--- config.mk ---
export PLATFORM = asap7
export DESIGN_NAME = fp32_div
export DESIGN_NICKNAME = d
export VERILOG_FILES = /design/src/rtl/fp32_div.sv
export SDC_FILE = /design/constraint.sdc
export NUM_CORES = 1
export LEC_CHECK = 0
export BUFFER_PORTS_ARGS = -buffer_cell BUFx2_ASAP7_75t_R
export CAP_MARGIN = 20
export CORE_MARGIN = 1.2
export CORE_UTILIZATION = 30
export CORNER = TC
export CTS_CLUSTER_DIAMETER = 50
export DETAILED_ROUTE_END_ITERATION = 7
export PLACE_DENSITY = 0.5
export SYNTH_ARGS = -nofsm -noshare
export SYNTH_HDL_FRONTEND = slang
export SYNTH_SLANG_ARGS = --single-unit
--- constraint.sdc ---
# times in ps, capacitances in fF
create_clock -name clk -period 1000 [get_ports clk]
set_input_delay 50 -clock clk [delete_from_list [all_inputs] [get_ports clk]]
set_output_delay 50 -clock clk [all_outputs]
set_load 10 [all_outputs]
--- src/rtl/fp32_div.sv ---
// -----------------------------------------------------------------------------
// fp32_div : sequential IEEE-754 binary32 divider, result = a / b.
//
// Iterative restoring mantissa division. The block accepts one operation at a
// time with a valid/ready handshake on both the operand and the result side.
// Round-to-nearest-even, gradual underflow, canonical NaN 0xFFC00000.
//
// Parameters
//   BITS_PER_CYCLE : quotient bits retired per DIV cycle (1 or 2)
//
// Ports
//   clk        in   rising-edge clock
//   rst        in   synchronous, active-high reset
//   in_valid   in   operands valid
//   in_ready   out  block idle, operands may be accepted
//   a          in   dividend, binary32
//   b          in   divisor, binary32
//   out_valid  out  result valid, held until accepted
//   out_ready  in   consumer accepts the result
//   result     out  quotient, binary32
//
// Configuration macro
//   FP32_DIV_FTZ_EN : when defined, subnormal inputs are treated as signed
//                     zero and results below 2^-126 are flushed to signed
//                     zero; the underflow shifter and the leading-zero
//                     normaliser are not built.
// -----------------------------------------------------------------------------
module fp32_div #(
    parameter int BITS_PER_CYCLE = 1
) (
    input  logic        clk,
    input  logic        rst,
    input  logic        in_valid,
    output logic        in_ready,
    input  logic [31:0] a,
    input  logic [31:0] b,
    output logic        out_valid,
    input  logic        out_ready,
    output logic [31:0] result
);

    localparam int          N_ITER    = 26 / BITS_PER_CYCLE;
    localparam logic [4:0]  LAST_CNT  = 5'(N_ITER - 1);
    localparam logic [31:0] CANON_NAN = 32'hFFC0_0000;

    typedef enum logic [2:0] {
        S_IDLE = 3'd0,
        S_NORM = 3'd1,
        S_DIV  = 3'd2,
        S_RND  = 3'd3,
        S_OUT  = 3'd4
    } state_t;

    state_t            r_state;
    state_t            w_state_next;
    logic [30:0]       r_a;
    logic [30:0]       r_b;
    logic              r_sign;
    logic signed [9:0] r_ze;
    logic [25:0]       r_rem;
    logic [23:0]       r_bm;
    logic [25:0]       r_q;
    logic [4:0]        r_cnt;
    logic [31:0]       r_result;
    logic              r_out_valid;
    logic              r_in_ready;
`ifdef FP32_DIV_FTZ_EN
    logic              r_flush;
    logic              w_norm_flush;
`endif

    logic              w_accept;
    logic              w_special;
    logic [31:0]       w_special_res;
    logic [25:0]       w_norm_rem;
    logic [23:0]       w_norm_bm;
    logic signed [9:0] w_norm_ze;
    logic [25:0]       w_div_rem;
    logic [25:0]       w_div_q;
    logic [31:0]       w_rnd_result;

    assign in_ready  = r_in_ready;
    assign out_valid = r_out_valid;
    assign result    = r_result;
    assign w_accept  = in_valid && r_in_ready;

    // Unbiased exponent; a zero exponent field means 2^-126 (subnormal).
    function automatic logic signed [9:0] unbias(input logic [7:0] e);
        if (e == 8'd0) begin
            return -10'sd126;
        end else begin
            return $signed({2'b00, e}) - 10'sd127;
        end
    endfunction

`ifndef FP32_DIV_FTZ_EN
    // Leading-zero count of a non-zero 24-bit mantissa.
    function automatic logic [4:0] lzc24(input logic [23:0] m);
        logic [4:0] n;
        logic       found;
        n     = 5'd0;
        found = 1'b0;
        for (int i = 23; i >= 0; i--) begin
            if (!found) begin
                if (m[i]) begin
                    found = 1'b1;
                end else begin
                    n = n + 5'd1;
                end
            end else begin
                n = n;
            end
        end
        return n;
    endfunction
`endif

    // Classify the incoming operands; specials bypass the divider entirely.
    always_comb begin
        logic a_nan, b_nan, a_inf, b_inf, a_zero, b_zero, s;
        a_nan  = (&a[30:23]) && (|a[22:0]);
        b_nan  = (&b[30:23]) && (|b[22:0]);
        a_inf  = (&a[30:23]) && !(|a[22:0]);
        b_inf  = (&b[30:23]) && !(|b[22:0]);
`ifdef FP32_DIV_FTZ_EN
        a_zero = !(|a[30:23]);
        b_zero = !(|b[30:23]);
`else
        a_zero = !(|a[30:0]);
        b_zero = !(|b[30:0]);
`endif
        s             = a[31] ^ b[31];
        w_special     = 1'b1;
        w_special_res = CANON_NAN;
        if (a_nan || b_nan) begin
            w_special_res = CANON_NAN;
        end else if ((a_inf && b_inf) || (a_zero && b_zero)) begin
            w_special_res = CANON_NAN;
        end else if (a_inf || b_zero) begin
            w_special_res = {s, 8'hFF, 23'd0};
        end else if (b_inf || a_zero) begin
            w_special_res = {s, 31'd0};
        end else begin
            w_special     = 1'b0;
            w_special_res = CANON_NAN;
        end
    end

    // Normalise both mantissas and pre-shift the dividend so the quotient is in [1,2).
    always_comb begin
        logic [23:0]       am, bm;
        logic signed [9:0] ae, be, ze;
`ifndef FP32_DIV_FTZ_EN
        logic [4:0]        la, lb;
`endif
        am = {|r_a[30:23], r_a[22:0]};
        bm = {|r_b[30:23], r_b[22:0]};
        ae = unbias(r_a[30:23]);
        be = unbias(r_b[30:23]);
`ifndef FP32_DIV_FTZ_EN
        la = lzc24(am);
        lb = lzc24(bm);
        am = am << la;
        bm = bm << lb;
        ae = ae - $signed({5'd0, la});
        be = be - $signed({5'd0, lb});
`endif
        ze = ae - be;
        if (am < bm) begin
            w_norm_rem = {1'b0, am, 1'b0};
            ze         = ze - 10'sd1;
        end else begin
            w_norm_rem = {2'b00, am};
        end
        w_norm_bm = bm;
        w_norm_ze = ze;
`ifdef FP32_DIV_FTZ_EN
        w_norm_flush = (ze < -10'sd126);
`endif
    end

    // One DIV cycle: BITS_PER_CYCLE restoring subtract-and-shift steps.
    always_comb begin
        logic [25:0] rem, q;
        rem = r_rem;
        q   = r_q;
        for (int i = 0; i < BITS_PER_CYCLE; i++) begin
            if (rem >= {2'b00, r_bm}) begin
                rem = rem - {2'b00, r_bm};
                q   = {q[24:0], 1'b1};
            end else begin
                q   = {q[24:0], 1'b0};
            end
            rem = {rem[24:0], 1'b0};
        end
        w_div_rem = rem;
        w_div_q   = q;
    end

    // Denormalise (if needed), round to nearest even and pack the result.
    // q[25] is the integer bit, q[24:2] the fraction, q[1] guard, q[0] round.
    always_comb begin
        logic [25:0]       q;
        logic              sticky, inc;
        logic signed [9:0] ze;
        logic [24:0]       m25;
        logic [23:0]       m;
        logic [31:0]       res;
`ifndef FP32_DIV_FTZ_EN
        logic [9:0]        sh;
        logic [25:0]       mask;
`endif
        q      = r_q;
        sticky = |r_rem;
        ze     = r_ze;
`ifndef FP32_DIV_FTZ_EN
        sh   = 10'd0;
        mask = 26'd0;
        if (ze < -10'sd126) begin
            sh = 10'(-10'sd126 - ze);
            if (sh >= 10'd26) begin
                sticky = sticky | (|q);
                q      = 26'd0;
            end else begin
                mask   = (26'd1 << sh[4:0]) - 26'd1;
                sticky = sticky | (|(q & mask));
                q      = q >> sh[4:0];
            end
            ze = -10'sd126;
        end else begin
            sh = 10'd0;
        end
`endif
        inc = q[1] & (q[0] | sticky | q[2]);
        m25 = {1'b0, q[25:2]} + {24'd0, inc};
        // Carry out of the hidden bit: renormalise.
        if (m25[24]) begin
            m  = m25[24:1];
            ze = ze + 10'sd1;
        end else begin
            m  = m25[23:0];
        end
        if (ze > 10'sd127) begin
            res = {r_sign, 8'hFF, 23'd0};
        end else if (m == 24'd0) begin
            res = {r_sign, 31'd0};
        end else if (!m[23]) begin
            res = {r_sign, 8'h00, m[22:0]};
        end else begin
            res = {r_sign, 8'(ze + 10'sd127), m[22:0]};
        end
`ifdef FP32_DIV_FTZ_EN
        if (r_flush) begin
            w_rnd_result = {r_sign, 31'd0};
        end else begin
            w_rnd_result = res;
        end
`else
        w_rnd_result = res;
`endif
    end

    // Next-state logic.
    always_comb begin
        w_state_next = r_state;
        case (r_state)
            S_IDLE: begin
                if (in_valid) begin
                    w_state_next = w_special ? S_OUT : S_NORM;
                end else begin
                    w_state_next = S_IDLE;
                end
            end
            S_NORM: w_state_next = S_DIV;
            S_DIV: begin
                if (r_cnt == LAST_CNT) begin
                    w_state_next = S_RND;
                end else begin
                    w_state_next = S_DIV;
                end
            end
            S_RND: w_state_next = S_OUT;
            S_OUT: begin
                if (out_ready) begin
                    w_state_next = S_IDLE;
                end else begin
                    w_state_next = S_OUT;
                end
            end
            default: w_state_next = S_IDLE;
        endcase
    end

    // State register.
    always_ff @(posedge clk) begin
        if (rst) begin
            r_state <= S_IDLE;
        end else begin
            r_state <= w_state_next;
        end
    end

    // Handshake flags are registered copies of the state they announce.
    always_ff @(posedge clk) begin
        if (rst) begin
            r_in_ready  <= 1'b1;
            r_out_valid <= 1'b0;
        end else begin
            r_in_ready  <= (w_state_next == S_IDLE);
            r_out_valid <= (w_state_next == S_OUT);
        end
    end

    // Operand capture, divider iteration and result register.
    always_ff @(posedge clk) begin
        if (rst) begin
            r_a      <= 31'd0;
            r_b      <= 31'd0;
            r_sign   <= 1'b0;
            r_ze     <= 10'sd0;
            r_rem    <= 26'd0;
            r_bm     <= 24'd0;
            r_q      <= 26'd0;
            r_cnt    <= 5'd0;
            r_result <= 32'd0;
`ifdef FP32_DIV_FTZ_EN
            r_flush  <= 1'b0;
`endif
        end else begin
            case (r_state)
                S_IDLE: begin
                    if (w_accept) begin
                        r_a    <= a[30:0];
                        r_b    <= b[30:0];
                        r_sign <= a[31] ^ b[31];
                        if (w_special) begin
                            r_result <= w_special_res;
                        end
                    end
                end
                S_NORM: begin
                    r_rem   <= w_norm_rem;
                    r_bm    <= w_norm_bm;
                    r_ze    <= w_norm_ze;
                    r_q     <= 26'd0;
                    r_cnt   <= 5'd0;
`ifdef FP32_DIV_FTZ_EN
                    r_flush <= w_norm_flush;
`endif
                end
                S_DIV: begin
                    r_rem <= w_div_rem;
                    r_q   <= w_div_q;
                    r_cnt <= r_cnt + 5'd1;
                end
                S_RND: begin
                    r_result <= w_rnd_result;
                end
                default: begin
                    r_cnt <= r_cnt;
                end
            endcase
        end
    end

endmodule
-- Word level (Yosys, flattened, before mapping)
Cells that the tools add are included.
- bits in registers: 191
- input port bits: 68
- output and inout port bits: 34
- logic and storage cells: 349
- add/subtract/negate cells: 59
- order comparisons: 5
- equality and inequality tests: 8
- shift operators: 4
- muxes and demuxes: 219
- bitwise gates (word level): 7
- reductions and logical operators: 35
- operators with widths (operator ; count):
    two-way mux 5 bit ; 92
    adder 5 x 1 -> 5 bit (second input constant) ; 47
    two-way mux 32 bit ; 6
    one-hot mux 26 bit (2 select lines) ; 2
    two-way mux 1 bit ; 100
    two-way mux 31 bit ; 3
    OR reduction 26 bit ; 3
    one-hot mux 32 bit (2 select lines) ; 1
    OR reduction 31 bit ; 2
    two-way mux 26 bit ; 2
    two-way mux 10 bit ; 5
    two-way mux 25 bit ; 2
    left shift 24 x 5 -> 24 bit ; 2
    OR reduction 23 bit ; 2
    bitwise AND 26 bit ; 1
    >= comparator 26 x 24 -> 1 bit ; 1
    left shift 1 x 5 -> 26 bit (first input constant) ; 1
    >> shifter 26 x 5 -> 26 bit ; 1
    subtractor 26 x 1 -> 26 bit (second input constant) ; 1
    adder 24 x 1 -> 25 bit ; 1
    subtractor 25 x 24 -> 25 bit ; 1
    zero test 24 bit ; 1
    < comparator 24 bit ; 1
    two-way mux 24 bit ; 1
    other kinds (31) ; 58

-- Longest topological paths before layout
Gate-level depths: netlist of run 1.
- depth in word-level cells: 75
- mapped depth: 24
- depth with buffers taken out: 21

-- Worst setup path after synthesis of run 1
No wires, ideal clock.
- path kind: register to register
- start point: register r_a[23]
- end point: register r_ze[8]
- setup time: 20.1 ps
- data arrival time: 813.9 ps
- required time: 979.9 ps
- setup slack: 166.0 ps
- cell stages (with the launch flop): 24
- buffers on the path: 2
- clock period less this slack: 834.0 ps
- cells stage by stage: DFFHQNx1 > AND4x1 > AND4x2 > NAND3x1 > OR3x2 > OAI21x1 > BUFx3 > BUFx3 > INVx1 > FAx1 > INVx1 > FAx1 > NAND2x1 > FAx1 > MAJx2 > MAJx2 > FAx1 > XNOR2x2 > XNOR2x2 > AND3x1 > NAND2x1 > OR4x1 > XNOR2x2 > OA211x2
- word-level cells in the longest chain between the ends: 75
- elaborated cells on any way between the ends: 103
- those cells by class: add/sub: 27; order compare: 1; shift: 1; mux: 72; reduce/logical: 2
- ends and longest elaborated chain (item ; line ; text):
    start: declaration ; 56 ; logic [30:0] r_a;
    start signal: assignment ; 333 ; r_a <= a[30:0];
    OR reduction 8 bit ; 156 ; am = {|r_a[30:23], r_a[22:0]};
    two-way mux 1 bit ; 105 ; if (m[i]) begin
    adder 5 x 1 -> 5 bit ; 108 ; n = n + 5'd1;
    two-way mux 5 bit ; 105 ;
    two-way mux 5 bit ; 104 ; if (!found) begin
    adder 5 x 1 -> 5 bit ; 108 ;
    two-way mux 5 bit ; 105 ;
    two-way mux 5 bit ; 104 ;
    [... 59 more ...] ; - ;
    two-way mux 5 bit ; 104 ;
    adder 5 x 1 -> 5 bit ; 108 ;
    two-way mux 5 bit ; 105 ;
    two-way mux 5 bit ; 104 ;
    subtractor 10 x 6 -> 10 bit ; 165 ; ae = ae - $signed({5'd0, la});
    subtractor 10 bit ; 168 ; ze = ae - be;
    subtractor 10 x 2 -> 10 bit ; 171 ; ze = ze - 10'sd1;
    two-way mux 10 bit (*) ; 169 ; if (am < bm) begin
    end signal: assignment ; 344 ; r_ze <= w_norm_ze;
    end: declaration ; 59 ; logic signed [9:0] r_ze;
Mark *: on every way between the ends. The rest lies on a longest branch, timed or not.
A chain may end at the register's enable or synchronous reset.

-- Final worst setup path of run 1
- start point: register r_b[13]
- end point: register r_ze[9]
- word-level cells in the longest chain between the ends: 45
- elaborated cells on any way between the ends: 61
- those cells by class: add/sub: 16; order compare: 1; shift: 1; mux: 43
- ends and longest elaborated chain (item ; line ; text):
    start: declaration ; 57 ; logic [30:0] r_b;
    start signal: assignment ; 334 ; r_b <= b[30:0];
    two-way mux 5 bit ; 105 ;
    two-way mux 5 bit ; 104 ;
    adder 5 x 1 -> 5 bit ; 108 ;
    two-way mux 5 bit ; 105 ;
    two-way mux 5 bit ; 104 ;
    adder 5 x 1 -> 5 bit ; 108 ;
    two-way mux 5 bit ; 105 ;
    two-way mux 5 bit ; 104 ;
    [... 29 more ...] ; - ;
    two-way mux 5 bit ; 104 ;
    adder 5 x 1 -> 5 bit ; 108 ;
    two-way mux 5 bit ; 105 ;
    two-way mux 5 bit ; 104 ;
    subtractor 10 x 6 -> 10 bit ; 166 ; be = be - $signed({5'd0, lb});
    subtractor 10 bit ; 168 ;
    subtractor 10 x 2 -> 10 bit ; 171 ;
    two-way mux 10 bit (*) ; 169 ;
Marked as above.

==> results.md, run 1 <==
- Status: completed
- DRT antenna net count: 0
- Worst slew pin tran: 245 ps
- Clk sinks: 190
- Syn nets: 2415
- H-Tree Depth: 4
- Starting density of the core: 30.3%
- Hold Vio Cnt, Final: 0
- YS warnings: 1
- CP Max Fanout: 9
- Overall Global Routing Usage: 8.23%
- Hold Path Class: in2reg
- Register area share after synthesis: 19.9%
- Synth area leaders: DFFHQNx1 (20%), OA211x2 (8.2%), XNOR2x2 (6.4%), AO21x1 (5.8%), AND2x2 (5.3%)
- Antenna diodes: 0
- Number of cells on the worst reg-to-reg path: 18
- Cts bufs inserted: 17
- Site Rows: 112
- Initial DRC Count: 508
- Post-synth cell types: 54
- Die area: 1080 µm²
- Final Skew: 12.0 ps
- Cell Chain, Critical Path: AND4x1 -> AND3x1 -> AND4x1 -> NAND2x1 -> NAND2x1 -> INVx1 -> FAx1 -> FAx1 -> MAJx2 -> MAJx2 -> FAx1 -> XNOR2x2 -> XNOR2x2 -> AND3x1 -> NAND2x1 -> OR4x1 -> OA211x2 -> AOI211x1
- Post-DP HPWL: 5.82 mm
- RSZ-0062 raised after global routing: no
- DR WL/cell: 2.87 µm
- Number of port buffers: 101
- Crit end category: flip-flop
- Clock Path Buffers: 2
- Startpoint types: flip-flop
- Worst path bufs/invs: 1
- Vias per cell: 8.55
- Power per Cell Area: 5300 nW/µm²
- CP Data Required Time: 1063 ps
- Die Y: 32.9 µm
- Synthesized area per cell: 0.119 µm²
- Slew margin rel.: 23.4%
- First-pass GRT wire length: 11.4 mm
- Area leader, netlist: DFFHQNx1
- Synthesis-to-finish area growth: 6.05%
- Routed wire length: 7.59 mm
- Fmax: 1.13 GHz
- P_leak: 0.269 µW
- Max VDD drop: 0.00227 V
- #FFs+latches synth: 190
- Via count of the first global-routing pass: 20014
- Post-CTS Setup Inserts: 0
- Post-Synthesis Cells: 2334
- Total Power: 1570 µW
- Wl on M2: 3.15 mm
- CP max stage delay: 83 ps
- DRC: 0
- Clock Pin Slew Worst Setup and Hold Paths: 18 ps
- Final #Nets: 2434
- Die width: 32.9 µm
- Yosys top cell area share: 19.9%
- M3 WL: 3.81 mm
- Post-CTS sizing: 0
- CTS tree: built
- Tcrit/Tclk final: 88.3%
- MaxCap Viol Count: 0
- Router iterations before antenna repair: 4
- Clk root buf: BUFx8
- Largest net degree at the start of global routing: 101
- # fillers: 4305
- CP arrival: 946 ps
- Fin crit period: 883 ps
- Worst hold stages: 3
- Cell at the slowest stage of the critical path: FAx1
- Via count: 22642
- Final setup viols: 0
- Grt total ovfl: 0
- Routed length on M4: 542 µm
- Gpl congestion: 0.606
- Critical setup path kind: reg2reg
- Number of cells on the critical path: 18
- Delay-heaviest family, CP: simple AND/OR/NAND/NOR gates
- Final setup TNS: 0 ps
- Max-slew violations: 0
- I/O pin count: 102
- Core ar.: 919 µm²
- Synthesized area: 279 µm²
- Worst skew pair latency: 89 ps
- Fraction of layout cells with a size suffix above 1: 43.6%
[metal layers]
| layer | vias to the layer above | part of all wire (%) | global-route usage (%) |
|---|---|---|---|
| M3 | 1198 | 50 | 16.9 |
| M7 | - | 0 | 0 |
| M2 | 12824 | 41 | 19.9 |
| M1 | 8520 | - | - |
| M6 | 0 | 0 | 0 |
| M5 | 0 | 1.2 | 1.20 |
| M4 | 100 | 7.1 | 1.75 |
[cell families (layout without fill, tap and decap cells)]
group                    Yosys count  count (layout)  share of synthesized area (%)
XOR/XNOR                         138             138                           7.95
AO/OA/AOI/OAI                    805             805                           34.9
buffers and inverters            341             373                           7.55
AND/OR/NAND/NOR                  805             805                           26.8
adder cells (fa/ha/maj)           55              55                           2.93
flip-flops                       190             190                           19.9
[registers in the layout, indices dropped and copies added (netlist names)]
register	cells
r_state	3
r_q	26
r_b	31
r_cnt	5
r_rem	26
r_ze	10
in_ready	1
r_sign	1
result	32
r_bm	24
r_a	31
[tightest hold or removal path: cells and delay by family]
kind / cells / cell delay (ps)
buffers and inverters: 2 / 32
AOI/OAI and AO/OA: 1 / 30
[stage by stage]
step / util, % / area, µm² / worst slack (ps) / hold WS, ps / std cells
6_report: 32.2 / 296 / 117 / 10.1 / 2647
5_1_grt: 32.2 / 296 / 90.1 / 5.46 / 2647
4_1_cts: 32.2 / 296 / 123 / 3.18 / 2647
3_5_place_dp: 30.7 / 283 / 128 / 69.1 / 2556
3_3_place_gp: 30.7 / 282 / 133 / 68.4 / 2555
2_1_floorplan: - / 279 / 166 / 65.7 / 2334
[layout make-up]
class | count | area (µm²) | share of cell area [%]
flip-flops and latches | 190 | 55.4 | 18.7
multi-input cells | 1803 | 202 | 68.4
repair buffers | 185 | 14.0 | 4.72
clock inverters | 14 | 3.11 | 1.05
inverters | 156 | 6.88 | 2.33
well taps | 281 | 8.19 | 2.77
clock buffers | 18 | 5.74 | 1.94
[synth_stat cells, drive strengths merged]
cell    count
OA211     196
DFFHQN    190
AO21      186
BUF       185
AND2      168
NAND2     157
INV       156
OR3       129
XNOR2     113
OA21      112
AND3       82
OR2        74
OAI22      67
AND4       61
AOI21      51
NOR2       48
MAJ        42
OAI21      39
AO221      37
OR4        37
AO211      28
OA22       26
XOR2       25
AOI211     21
AND5       14
NAND3      14
FA         13
OR5        12
NOR3        9
AO22        7
AO32        7
OA31        6
AOI221      5
AOI22       4
OA222       4
AO31        3
AO33        2
OA33        2
AO222       1
OA221       1
[power by group]
part           leakage [µW]  total (µW)  switching (µW)  internal, µW
combinational         0.215        1020             520           505
clock                0.0116         249             114           135
sequential           0.0423         294            36.9           257
[final timing paths]
kind | start | to | slack (ps)
min reg2reg | result[18]$_SDFFE_PP0P_ | result[18]$_SDFFE_PP0P_ | 69
max | r_b[13]$_SDFFE_PP0P_ | r_ze[9]$_SDFFE_PP0P_ | 117
min | b[11] | r_b[11]$_SDFFE_PP0P_ | 10
max reg2reg | r_b[13]$_SDFFE_PP0P_ | r_ze[9]$_SDFFE_PP0P_ | 117
[what timing repair did]
action / 4_1_cts / 5_1_grt
endpoints found under the hold margin: 59 / 0
hold buffers: 59 / 0
setup endpoints to repair: 0 / 0
[cells in the final DEF (no fill, tap or decap), types with 23 or more instances in the layout]
cell type / instances
AND3x1: 81
AO221x1: 37
DFFHQNx1: 190
OAI22x1: 67
OAI21x1: 39
AND2x2: 168
OA211x2: 196
BUFx3: 23
BUFx2: 160
OA21x2: 112
AO211x2: 28
NAND2x1: 155
OA22x2: 26
AOI21x1: 51
MAJx2: 42
AND4x1: 60
XOR2x2: 25
NOR2x1: 47
AO21x1: 183
XNOR2x2: 111
OR2x2: 74
OR4x1: 37
OR3x1: 128
INVx1: 153
Note: power is estimated with default switching activity, not from simulation.
==> run 2: changes to the inputs <==
--- a/config.mk
+++ b/config.mk
@@ -7,12 +7,14 @@
 export LEC_CHECK = 0
 export BUFFER_PORTS_ARGS = -buffer_cell BUFx2_ASAP7_75t_R
 export CAP_MARGIN = 20
-export CORE_MARGIN = 1.2
+export CELL_PAD_IN_SITES_DETAIL_PLACEMENT = 2
+export CELL_PAD_IN_SITES_GLOBAL_PLACEMENT = 2
+export CORE_MARGIN = 2.5
 export CORE_UTILIZATION = 30
 export CORNER = TC
 export CTS_CLUSTER_DIAMETER = 50
 export DETAILED_ROUTE_END_ITERATION = 7
-export PLACE_DENSITY = 0.5
+export PLACE_DENSITY = 0.67
 export SYNTH_ARGS = -nofsm -noshare
 export SYNTH_HDL_FRONTEND = slang
 export SYNTH_SLANG_ARGS = --single-unit
==> results.md, run 2 (same netlist as run 1, synthesis figures left out) <==
- Status: completed
- Worst path bufs/invs: 2 (+1)
- Die Y: 35.5 µm (+7.9%)
- Most frequent cells in the layout: OA211x2 (196), DFFHQNx1 (190), AO21x1 (183)
- Max VDD drop: 0.00209 V (-7.7%)
- Number of flip-flops in the largest register: 32 (unchanged)
- Initial DRC Count: 475 (-6.5%)
- Final setup viols: 0 (unchanged)
- CP max stage delay: 83 ps (about the same)
- Final #Nets: 2431 (-0.12%)
- First-pass GRT wire length: 12.4 mm (+9.5%)
- Startpoint types: flip-flop
- Final setup TNS: 0 ps (unchanged)
- Via count: 22448 (-0.86%)
- Placed Area: 282 µm² (-0.11%)
- Cts bufs inserted: 17 (unchanged)
- Synthesis-to-finish area growth: 6.14% (about the same)
- Clk sinks: 190 (unchanged)
- CTS tree: built
- Layout Cell Area excl Fill: 296 µm² (about the same)
- Max-slew violations: 0 (unchanged)
- Crit end category: flip-flop
- Cell Chain, Critical Path: AND4x1 -> AND5x1 -> AND5x1 -> OR2x2 -> OAI21x1 -> INVx1 -> FAx1 -> INVx1 -> FAx1 -> NAND2x1 -> FAx1 -> MAJx2 -> MAJx2 -> FAx1 -> XNOR2x2 -> XNOR2x2 -> AND3x1 -> NAND2x1 -> OR4x1 -> XNOR2x2 -> OA211x2
- RSZ-0062 raised after global routing: no
- Post-CTS Setup Inserts: 0 (unchanged)
- Clk root buf: BUFx8
- Fraction of layout cells with a size suffix above 1: 43.5% (-0.072 points)
- DRT antenna net count: 0 (unchanged)
- I/O pin count: 102 (unchanged)
- Slew margin rel.: 21.7% (-1.7 points)
- Worst slew pin tran: 250 ps (+5.52 ps)
- Final Skew: 9.05 ps (-2.97 ps)
- Delay-heaviest family, CP: simple AND/OR/NAND/NOR gates
- Power per Cell Area: 5360 nW/µm² (+1.1%)
- Antenna diodes: 0 (unchanged)
- Overall Global Routing Usage: 7.71% (-0.51 points)
- Clock Path Buffers: 2 (unchanged)
- Worst skew pair latency: 87 ps (-2 ps)
- Fin crit period: 908 ps (+25.0 ps)
- CP Data Required Time: 1069 ps (+6 ps)
- Gpl congestion: 0.594 (-2.1%)
- DRC: 0 (unchanged)
- Clock Pin Slew Worst Setup and Hold Paths: 16 ps (-2 ps)
- Vias per cell: 8.49 (-0.74%)
- Critical setup path kind: reg2reg
- Grt total ovfl: 0 (unchanged)
- Routed wire length: 8.36 mm (+10%)
- Number of port buffers: 101 (unchanged)
- MaxCap Viol Count: 0 (unchanged)
- Final hold slack: 12.7 ps (+2.63 ps)
- Largest net degree at the start of global routing: 63 (-38%)
- P_leak: 0.269 µW (about the same)
- CP arrival: 977 ps (+31 ps)
- Starting density of the core: 30.3% (unchanged)
- Die area: 1260 µm² (+16%)
- Die width: 35.5 µm (+7.9%)
- Cell at the slowest stage of the critical path: AND5x1
- H-Tree Depth: 4 (unchanged)
- Via count of the first global-routing pass: 21014 (+5.0%)
- # fillers: 5161 (+20%)
- Commonest non-fill, non-tap cell in the layout: OA211x2
- Fmax: 1.10 GHz (-2.7%)
- Site Rows: 112 (unchanged)
- Core ar.: 919 µm² (unchanged)
- Tcrit/Tclk final: 90.8% (+2.5 points)
- Post-DP HPWL: 6.47 mm (+11%)
- DR WL/cell: 3.16 µm (+10%)
- Hold Vio Cnt, Final: 0 (unchanged)
- Router iterations before antenna repair: 4 (unchanged)
- CP Max Fanout: 22 (+13)
- Hold Path Class: in2reg
- Most used cell, CP: FAx1
-- run 2: cell count changes in the layout (fill, tap and decap cells not counted), sizes merged --
| cell | delta |
|---|---|
| INV | -3 |
-- run 2: power breakdown --
| group | switching (µW) | internal (µW) |
|---|---|---|
| Combinational | 525 | 504 |
| Sequential | 37.7 | 257 |
| Clock | 109 | 152 |
-- run 2: cell type report --
type | instances | area [µm²] | area share (%)
Multi-Input combinational cell | 1803 | 202 | 68.4
Tap cell | 281 | 8.19 | 2.77
Clock buffer | 21 | 6.74 | 2.28
Timing Repair Buffer | 182 | 13.6 | 4.61
Sequential cell | 190 | 55.4 | 18.7
Clock inverter | 11 | 2.70 | 0.911
Inverter | 156 | 6.88 | 2.33
-- run 2: per-stage QoR --
step	utilization [%]	instances	power (µW)	worst slack, ps
global placement	30.7	2552	1310	116
floorplan	-	2334	1210	166
detailed placement	30.7	2553	1320	105
global route	32.2	2644	1640	57.5
finish	32.2	2644	1590	92.0
CTS	32.2	2644	1590	100
-- run 2: final timing paths --
kind                                              start                       to  slack [ps]  cells past startpoint
worst min register to register  result[19]$_SDFFE_PP0P_  result[19]$_SDFFE_PP0P_          69                      2
worst max-delay path               r_a[23]$_SDFFE_PP0P_     r_ze[8]$_SDFFE_PP0P_          92                     21
worst max register to register     r_a[23]$_SDFFE_PP0P_     r_ze[8]$_SDFFE_PP0P_          92                     21
worst min-delay path                              b[15]     r_b[15]$_SDFFE_PP0P_          13                      3
-- run 2: what timing repair did --
item	CTS	global route
hold buffers	59	0
gates resized for setup	0	0
hold endpoints to repair	59	0
-- run 2: worst reg2reg max path, stage by stage (launching register included) --
cell,delay [ps]
DFFHQNx1,75
AND4x1,57
AND5x1,83
AND5x1,61
OR2x2,53
OAI21x1,26
INVx1,20
FAx1,65
INVx1,29
FAx1,56
NAND2x1,27
FAx1,26
MAJx2,37
MAJx2,32
FAx1,25
XNOR2x2,44
XNOR2x2,32
AND3x1,31
NAND2x1,14
OR4x1,43
XNOR2x2,31
OA211x2,25
-- run 2: routing by layer --
| layer | global-route usage [%] | routed length (µm) | share of wire (%) | vias to the layer above |
|---|---|---|---|---|
| M7 | 0 | 0 | 0 | - |
| M6 | 0 | 0 | 0 | 0 |
| M5 | 1.07 | 108 | 1.3 | 0 |
| M2 | 17.7 | 3510 | 42 | 12988 |
| M4 | 2.20 | 553 | 6.6 | 93 |
| M3 | 16.1 | 4190 | 50 | 854 |
| M1 | - | - | - | 8513 |
